==> config.mk <==
export PLATFORM = asap7
export DESIGN_NAME = load_store_unit
export DESIGN_NICKNAME = d
export VERILOG_FILES = /design/src/rtl/load_store_unit_pkg.sv /design/src/rtl/lsu_load_align.sv /design/src/rtl/load_store_unit.sv
export SDC_FILE = /design/constraint.sdc
export NUM_CORES = 1
export LEC_CHECK = 0
export ABC_AREA = 1
export BUFFER_PORTS_ARGS = -buffer_cell BUFx4_ASAP7_75t_R
export CAP_MARGIN = 20
export CORE_MARGIN = 1.2
export CORE_UTILIZATION = 35
export CORNER = WC
export DETAILED_ROUTE_END_ITERATION = 10
export GPL_ROUTABILITY_DRIVEN = 0
export SLEW_MARGIN = 20
export SYNTH_ARGS = -nofsm -noshare
export SYNTH_HDL_FRONTEND = slang
export SYNTH_SLANG_ARGS = --single-unit
==> constraint.sdc <==
# times in ps, capacitances in fF
create_clock -name clk -period 802 [get_ports clk]
set_input_delay 160.4 -clock clk [delete_from_list [all_inputs] [get_ports clk]]
set_output_delay 160.4 -clock clk [all_outputs]
set_load 1 [all_outputs]
==> src/rtl/load_store_unit_pkg.sv <==
// Shared constants, types and helpers for the load/store unit.
package load_store_unit_pkg;

   localparam int unsigned LSU_WIDTH = 32;
   localparam int unsigned LSU_LANES = 4;
   localparam int unsigned LSU_OFF_W = 2;

   localparam logic [2:0] F3_B  = 3'b000;
   localparam logic [2:0] F3_H  = 3'b001;
   localparam logic [2:0] F3_W  = 3'b010;
   localparam logic [2:0] F3_BU = 3'b100;
   localparam logic [2:0] F3_HU = 3'b101;

   typedef enum logic [1:0] {
      LSU_IDLE = 2'd0,
      LSU_REQ  = 2'd1,
      LSU_DONE = 2'd2
   } lsu_state_e;

   typedef enum logic [1:0] {
      SZ_B = 2'd0,
      SZ_H = 2'd1,
      SZ_W = 2'd2
   } lsu_size_e;

   typedef struct packed {
      logic                 is_store;
      logic [2:0]           funct3;
      logic [LSU_OFF_W-1:0] off;
   } lsu_op_t;

   // Illegal encodings fall back to a full-word access.
   function automatic lsu_size_e f3_size(input logic [2:0] f3);
      case (f3)
         F3_B, F3_BU: return SZ_B;
         F3_H, F3_HU: return SZ_H;
         F3_W:        return SZ_W;
         default:     return SZ_W;
      endcase
   endfunction

   function automatic logic f3_illegal(input logic [2:0] f3);
      return (f3 == 3'b011) || (f3 == 3'b110) || (f3 == 3'b111);
   endfunction

endpackage

==> src/rtl/lsu_load_align.sv <==
// Load lane selection and sign/zero extension of the memory read word.
module lsu_load_align
   import load_store_unit_pkg::*;
(
   input  logic [LSU_OFF_W-1:0] i_off,
   input  logic [2:0]           i_funct3,
   input  logic [LSU_WIDTH-1:0] i_rdata,
   output logic [LSU_WIDTH-1:0] o_data
);

   logic [7:0]  w_byte;
   logic [15:0] w_half;
   logic        w_signed;

   always_comb begin
      w_byte = i_rdata[7:0];
      case (i_off)
         2'd0:    w_byte = i_rdata[7:0];
         2'd1:    w_byte = i_rdata[15:8];
         2'd2:    w_byte = i_rdata[23:16];
         default: w_byte = i_rdata[31:24];
      endcase
   end

   // Halfword lane comes from off[1] only; off[0] is ignored for misaligned halves.
   assign w_half   = i_off[1] ? i_rdata[31:16] : i_rdata[15:0];
   assign w_signed = (i_funct3 == F3_B) || (i_funct3 == F3_H);

   always_comb begin
      o_data = i_rdata;
      case (f3_size(i_funct3))
         SZ_B:    o_data = {{24{w_signed & w_byte[7]}}, w_byte};
         SZ_H:    o_data = {{16{w_signed & w_half[15]}}, w_half};
         default: o_data = i_rdata;
      endcase
   end

endmodule

==> src/rtl/load_store_unit.sv <==
// Memory-access stage: req/ack data-memory transaction with lane steering.
// Optional misalignment/illegal-size trap: define LSU_MISALIGN_TRAP_EN.
module load_store_unit
   import load_store_unit_pkg::*;
#(
   parameter int unsigned WIDTH = LSU_WIDTH
)(
   input  logic                 clk,
   input  logic                 reset,
   input  logic                 start,
   input  logic                 is_store,
   input  logic [2:0]           funct3,
   input  logic [WIDTH-1:0]     addr,
   input  logic [WIDTH-1:0]     wdata,
   output logic                 busy,
   output logic                 done,
   output logic [WIDTH-1:0]     rdata,
   output logic                 fault,
   output logic                 mem_req,
   output logic                 mem_we,
   output logic [WIDTH-1:0]     mem_addr,
   output logic [LSU_LANES-1:0] mem_be,
   output logic [WIDTH-1:0]     mem_wdata,
   input  logic                 mem_ack,
   input  logic [WIDTH-1:0]     mem_rdata
);

   lsu_state_e           r_state, w_state_n;
   lsu_op_t              r_op;
   logic                 r_busy, r_done, r_mem_req, r_mem_we;
   logic [WIDTH-1:0]     r_rdata, r_mem_addr, r_mem_wdata;
   logic [LSU_LANES-1:0] r_mem_be;
   logic [LSU_LANES-1:0] w_be;
   logic [WIDTH-1:0]     w_wdata, w_load_data;
   logic                 w_accept, w_is_store_n, w_trap;

   assign w_accept     = (r_state == LSU_IDLE) && start;
   assign w_is_store_n = w_accept ? is_store : r_op.is_store;

`ifdef LSU_MISALIGN_TRAP_EN
   logic w_misalign;
   logic r_fault;
   always_comb begin
      w_misalign = f3_illegal(funct3);
      case (f3_size(funct3))
         SZ_H:    w_misalign = w_misalign | addr[0];
         SZ_W:    w_misalign = w_misalign | (addr[1:0] != 2'b00);
         default: w_misalign = w_misalign;
      endcase
   end
   assign w_trap = w_accept && w_misalign;
   assign fault  = r_fault;
`else
   assign w_trap = 1'b0;
   assign fault  = 1'b0;
`endif

   // Byte enables and lane-replicated store data from the incoming request.
   always_comb begin
      w_be    = 4'b1111;
      w_wdata = wdata;
      case (f3_size(funct3))
         SZ_B: begin
            w_be    = 4'(4'b0001 << addr[1:0]);
            w_wdata = {4{wdata[7:0]}};
         end
         SZ_H: begin
            w_be    = addr[1] ? 4'b1100 : 4'b0011;
            w_wdata = {2{wdata[15:0]}};
         end
         default: begin
            w_be    = 4'b1111;
            w_wdata = wdata;
         end
      endcase
   end

   always_comb begin
      w_state_n = r_state;
      case (r_state)
         LSU_IDLE: if (start) w_state_n = w_trap ? LSU_DONE : LSU_REQ;
         LSU_REQ:  if (mem_ack) w_state_n = LSU_DONE;
         LSU_DONE: w_state_n = LSU_IDLE;
         default:  w_state_n = LSU_IDLE;
      endcase
   end

   lsu_load_align u_load_align (
      .i_off    (r_op.off),
      .i_funct3 (r_op.funct3),
      .i_rdata  (mem_rdata),
      .o_data   (w_load_data)
   );

   always_ff @(posedge clk or posedge reset) begin
      if (reset) begin
         r_state     <= LSU_IDLE;
         r_op        <= '0;
         r_busy      <= 1'b0;
         r_done      <= 1'b0;
         r_mem_req   <= 1'b0;
         r_mem_we    <= 1'b0;
         r_rdata     <= '0;
         r_mem_addr  <= '0;
         r_mem_be    <= '0;
         r_mem_wdata <= '0;
      end else begin
         r_state   <= w_state_n;
         r_busy    <= (w_state_n != LSU_IDLE);
         r_done    <= (w_state_n == LSU_DONE);
         r_mem_req <= (w_state_n == LSU_REQ);
         r_mem_we  <= (w_state_n == LSU_REQ) && w_is_store_n;
         if (w_accept) begin
            r_op        <= '{is_store: is_store, funct3: funct3, off: addr[1:0]};
            r_mem_addr  <= {addr[WIDTH-1:2], 2'b00};
            r_mem_be    <= w_be;
            r_mem_wdata <= w_wdata;
         end
         if ((r_state == LSU_REQ) && mem_ack && !r_op.is_store)
            r_rdata <= w_load_data;
      end
   end

`ifdef LSU_MISALIGN_TRAP_EN
   always_ff @(posedge clk or posedge reset) begin
      if (reset) r_fault <= 1'b0;
      else       r_fault <= w_trap;
   end
`endif

   assign busy      = r_busy;
   assign done      = r_done;
   assign rdata     = r_rdata;
   assign mem_req   = r_mem_req;
   assign mem_we    = r_mem_we;
   assign mem_addr  = r_mem_addr;
   assign mem_be    = r_mem_be;
   assign mem_wdata = r_mem_wdata;

endmodule

==> flow_summary.json, run 1 <==
{
  "pin_count": 209,
  "path_buf_inv": 2,
  "hold_buffers": 0,
  "die_w_um": 18.19,
  "wl_per_cell_um": 2.019,
  "final_antenna_net_count": 0,
  "grt_pass1_vias": 6099,
  "num_vias": 6371,
  "num_rows": 57,
  "diodes": 0,
  "synthToLayoutAreaGrowth_pct": 33.76,
  "wl_m4_um": 303,
  "power.density_mw_per_mm2": 5587,
  "hold_viol_final": 0,
  "ys_seq_area_share_pct": 46.93,
  "final_layout_size_suffix_gt1_share_pct": 32.39,
  "clk_path_buf_depth": 2,
  "synth-seq-cells": 108,
  "fillers": 1336,
  "final_nets": 1057,
  "cp.arrival_ps": 624,
  "rsz0062_at_grt": "no",
  "drt_first_pass_iters": 3,
  "start_util_pct": 36.07,
  "cp.required_ps": 896,
  "dp_hpwl_um": 1694,
  "dieArea_um2": 330.8,
  "slowest_delay_ps": 135,
  "ys_warn_count": 1,
  "m3WireLength_um": 923,
  "synth_flop_cell": "DFFASRHQNx1",
  "drc_errors": 0,
  "grt_max_degree": 79,
  "fin_crit_sh_pct": 66.01,
  "synth_top_area_share_pct": 46.93,
  "ctsResizeCount": 0,
  "ys_types": 29,
  "setup.worst_path.class": "flip-flop to flip-flop",
  "final_common_cell": "BUFx4",
  "crit_family": "buffers and inverters",
  "worstPathCellList": "AND3x1 > BUFx5 > BUFx2 > NOR2x1 > AO21x1",
  "cts_made_buffers": 9,
  "p_total_mw": 0.6520,
  "ys_top_cells_by_area": "DFFASRHQNx1 (47%), AO21x1 (8.3%), NOR2x1 (7.5%)",
  "grt_usage_pct": 7.878,
  "clock_skew_ps": 6.849,
  "numClockSinks": 108,
  "fin_setup_tns_ps": 0,
  "setup_viol": 0,
  "hold_class": "flip-flop to flip-flop",
  "synthArstFlopShare_pct": 100.0,
  "core_area_um2": 241.8,
  "yosysTopAreaCell": "DFFASRHQNx1",
  "p_leak_nw": 1129,
  "status": "completed",
  "seqCellArea_um2": 40.94,
  "multi_input_area_um2": 37.41,
  "port_buffers": 205,
  "min_period_ps": 529.4,
  "max_freq_mhz": 1889,
  "cap_violations": 0,
  "dieHeight_um": 18.19,
  "worst_hold_slack_ps": 83.48,
  "via_per_inst": 5.949,
  "clock-root-buffer": "BUFx4",
  "clkSlewWorstSetupHoldPaths_ps": 49,
  "tightest_slew_ps": 232.0,
  "syn_area_per_cell_um2": 0.1338,
  "htreeDepth": 3,
  "synthCells": 652,
  "mostFrequentLayoutCells": "BUFx4 (214), INVx1 (117), DFFASRHQNx1 (108), TIEHIx1 (108), AO21x1 (83)",
  "cp-end-kind": "flip-flop",
  "instances_no_fill": 1071,
  "drt_iter0_drc": 87,
  "postCtsSetupBuffers": 0,
  "overflow": 0,
  "dp.cells": 1054,
  "wl_m2_um": 832,
  "finalMaxSlewViolations": 0,
  "grt_first_pass_wirelength_um": 3267,
  "routed_wl_um": 2162,
  "ir_worst_vdd_mv": 1.774,
  "slew_headroom_pct": 27.50,
  "clkLatencyLatePin_ps": 98,
  "cpMaxStageDelayCell": "BUFx2",
  "crit_fanout": 78,
  "syn_area_um2": 87.23,
  "cts_tree": "done",
  "cp-start-kind": "flip-flop"
}
worst paths after layout:
path	start	endpoint	slack (ps)	depth (start not counted)
hold reg to reg	rdata[2]	rdata[2]	83	1
max in group asynchronous	reset	mem_be[3]	491	3
setup reg to reg	done	mem_addr[6]	273	5
min in group asynchronous	reset	rdata[19]	104	2
hold / removal	rdata[2]	rdata[2]	83	1
setup / recovery	done	mem_addr[6]	273	5
layer usage:
metal	vias to the layer above	share of wire [%]	track usage [%]
M1	2503	-	-
M2	3381	38	17.45
M3	372	43	14.05
M4	113	14	5.079
M5	2	4.7	2.543
M6	0	0	0
M7	-	0	0
state kept, by name, summed over array words and instances (netlist names):
register,cells
done,1
mem_be,4
mem_wdata,32
r_state,1
mem_we,1
r_op,6
mem_addr,30
busy,1
rdata,32
cell families after synthesis:
| logic type | after synthesis | share of synthesized area (%) |
|---|---|---|
| AOI/OAI and AO/OA | 179 | 22.11 |
| xor gates and xnor gates | 1 | 0.2006 |
| buffers and inverters | 162 | 10.08 |
| DFF | 108 | 46.93 |
| other | 2 | 0.1003 |
| and+or+nand+nor | 200 | 20.57 |
Yosys cell counts, drive strengths merged (2+ instances only):
cell type and n:
AND2 49, AND3 7, AO21 83, AO22 2
AOI21 46, AOI211 8, AOI22 18, BUF 36
DFFASRHQN 108, INV 126, NAND2 62, NOR2 76
OA21 15, OAI21 6, OR3 4
metrics by stage:
stage	worst slack, ps	util [%]	instance area, µm²
detailed placement	196.3	47.29	114.4
CTS	272.8	48.08	116.3
global placement	198.5	47.06	113.8
floorplan	133.1	-	92.00
global route	249.7	48.25	116.7
finish	272.6	48.25	116.7
power breakdown:
part           switching, mW  leakage (nW)  internal [mW]
clock network         0.0442          24.3         0.0197
registers             0.0377           261          0.202
logic                  0.161           844          0.187
total                  0.243          1130          0.408
final cells by class:
class | count | area share (%)
Clock buffer | 9 | 0.7872
Clock inverter | 6 | 0.8497
Inverter | 126 | 4.923
Multi-Input combinational cell | 380 | 32.06
Sequential cell | 108 | 35.09
Tap cell | 114 | 2.849
Tie cell | 111 | 4.161
Timing Repair Buffer | 217 | 19.28
(Power assumes the default switching activity.)
==> run 2: changes to the inputs <==
- clock period: 802 -> 525 ps (I/O delays scaled with it)
==> flow_summary.json, run 2 (synthesis gave the netlist of run 1 again) <==
{
  "clkLatencyLatePin_ps": 97,
  "core_area_um2": 241.8,
  "seqCellArea_um2": 40.94,
  "dpl_cell_area_um2": 114.6,
  "tightest_slew_ps": 197.1,
  "routed_wl_um": 2132,
  "cp.depth": 6,
  "finalMaxSlewViolations": 0,
  "fin_crit_sh_pct": 84.19,
  "pin_count": 209,
  "diodes": 0,
  "final_layout_size_suffix_gt1_share_pct": 32.60,
  "synthToLayoutAreaGrowth_pct": 33.46,
  "postCtsSetupBuffers": 0,
  "reg2reg_from": "r_op[1]",
  "fin_setup_tns_ps": 0,
  "num_vias": 6385,
  "grt_first_pass_wirelength_um": 3218,
  "final_area_um2": 116.4,
  "dp_hpwl_um": 1703,
  "hold_buffers": 0,
  "grt_pass1_vias": 6071,
  "r2r_end": "rdata[12]",
  "min_period_ps": 442.0,
  "dp_slack_ps": 70.89,
  "setup.worst_path.class": "flip-flop to flip-flop",
  "num_rows": 57,
  "p_total_mw": 0.9943,
  "ctsResizeCount": 0,
  "hold_class": "primary input to asynchronous set/reset pin",
  "clkSlewWorstSetupHoldPaths_ps": 48,
  "hold_viol_final": 0,
  "rsz0062_at_grt": "no",
  "die_w_um": 18.19,
  "fillers": 1364,
  "path_common_cell": "NOR2x1",
  "final_antenna_net_count": 0,
  "worstPathCellList": "BUFx2 > NOR2x1 > AO21x1 > NOR2x1 > NOR3x1 > AOI21x1",
  "max_freq_mhz": 2263,
  "clock-root-buffer": "BUFx4",
  "htreeDepth": 3,
  "ir_worst_vdd_mv": 3.363,
  "path_buf_inv": 1,
  "clock_skew_ps": 6.478,
  "setup_viol": 0,
  "cap_violations": 0,
  "dieHeight_um": 18.19,
  "mostFrequentLayoutCells": "BUFx4 (214), INVx1 (117), DFFASRHQNx1 (108), TIEHIx1 (108), AO21x1 (83)",
  "cp-start-kind": "flip-flop",
  "multi_input_area_um2": 37.41,
  "fin_ws_ps": 83.02,
  "cts_made_buffers": 9,
  "final_common_cell": "BUFx4",
  "cpMaxStageDelayCell": "DFFASRHQNx1",
  "cp.arrival_ps": 511,
  "dieArea_um2": 330.8,
  "power.density_mw_per_mm2": 8541,
  "r2r_slack_ps": 83,
  "drt_first_pass_iters": 3,
  "grt_max_degree": 68,
  "clk_path_buf_depth": 2,
  "overflow": 0,
  "drt_iter0_drc": 168,
  "start_util_pct": 36.07,
  "crit_family": "flip-flops",
  "status": "completed",
  "cts_tree": "done",
  "wl_per_cell_um": 1.985,
  "drc_errors": 0,
  "slowest_delay_ps": 146,
  "final_nets": 1059,
  "via_per_inst": 5.945,
  "cp-end-kind": "flip-flop",
  "p_leak_nw": 1124,
  "port_buffers": 205,
  "numClockSinks": 108,
  "cp.required_ps": 594,
  "endpoint": "rdata[12]",
  "crit_fanout": 23,
  "slew_headroom_pct": 38.40,
  "ff2ff_path_depth": 6,
  "grt_usage_pct": 7.802,
  "cp-startpoint": "r_op[1]"
}
[run 2: cell count changes in the layout (fill, tap and decap cells not counted), sizes merged]
cell     before  now
BUF         226  231
CKINVDC       2    1
INV         130  129
[run 2: worst min path at each step]
stage / to / from
2_1_floorplan: mem_be[0] / mem_be[0]
3_3_place_gp: mem_be[0] / mem_be[0]
3_5_place_dp: mem_be[0] / mem_be[0]
4_1_cts: mem_wdata[25] / wdata[25]
5_1_grt: mem_wdata[26] / wdata[26]
6_report: rdata[19] / reset
[run 2: area by class of cell]
type,count,share of cell area [%]
Timing Repair Buffer,219,19.15
Multi-Input combinational cell,380,32.14
Clock inverter,4,0.5009
Tie cell,111,4.170
Tap cell,114,2.855
Clock buffer,12,1.090
Inverter,126,4.934
Sequential cell,108,35.17
[run 2: stage by stage]
stage,instances,hold WS [ps],util (%)
after detailed placement,1058,83.35,47.37
after CTS,1074,32.05,48.14
after floorplan,761,79.10,-
final,1074,34.77,48.14
after global routing,1074,28.27,48.14
after global placement,1058,82.89,47.37
[run 2: per-layer routing]
metal	vias to the layer above	GRT usage (%)	wire (µm)
M5	0	2.641	98
M7	-	0	0
M1	2508	-	-
M3	385	14.15	917
M2	3393	17.47	835
M6	0	0	0
M4	99	4.399	281
[run 2: worst reg2reg max path, stage by stage (launching register included)]
cell	delay (ps)
DFFASRHQNx1	146
BUFx2	113
NOR2x1	44
AO21x1	46
NOR2x1	22
NOR3x1	22
AOI21x1	20
[run 2: power by group]
part | switching [mW] | total [mW] | internal (mW)
logic | 0.247 | 0.529 | 0.282
clock network | 0.0646 | 0.102 | 0.0371
registers | 0.0546 | 0.364 | 0.309
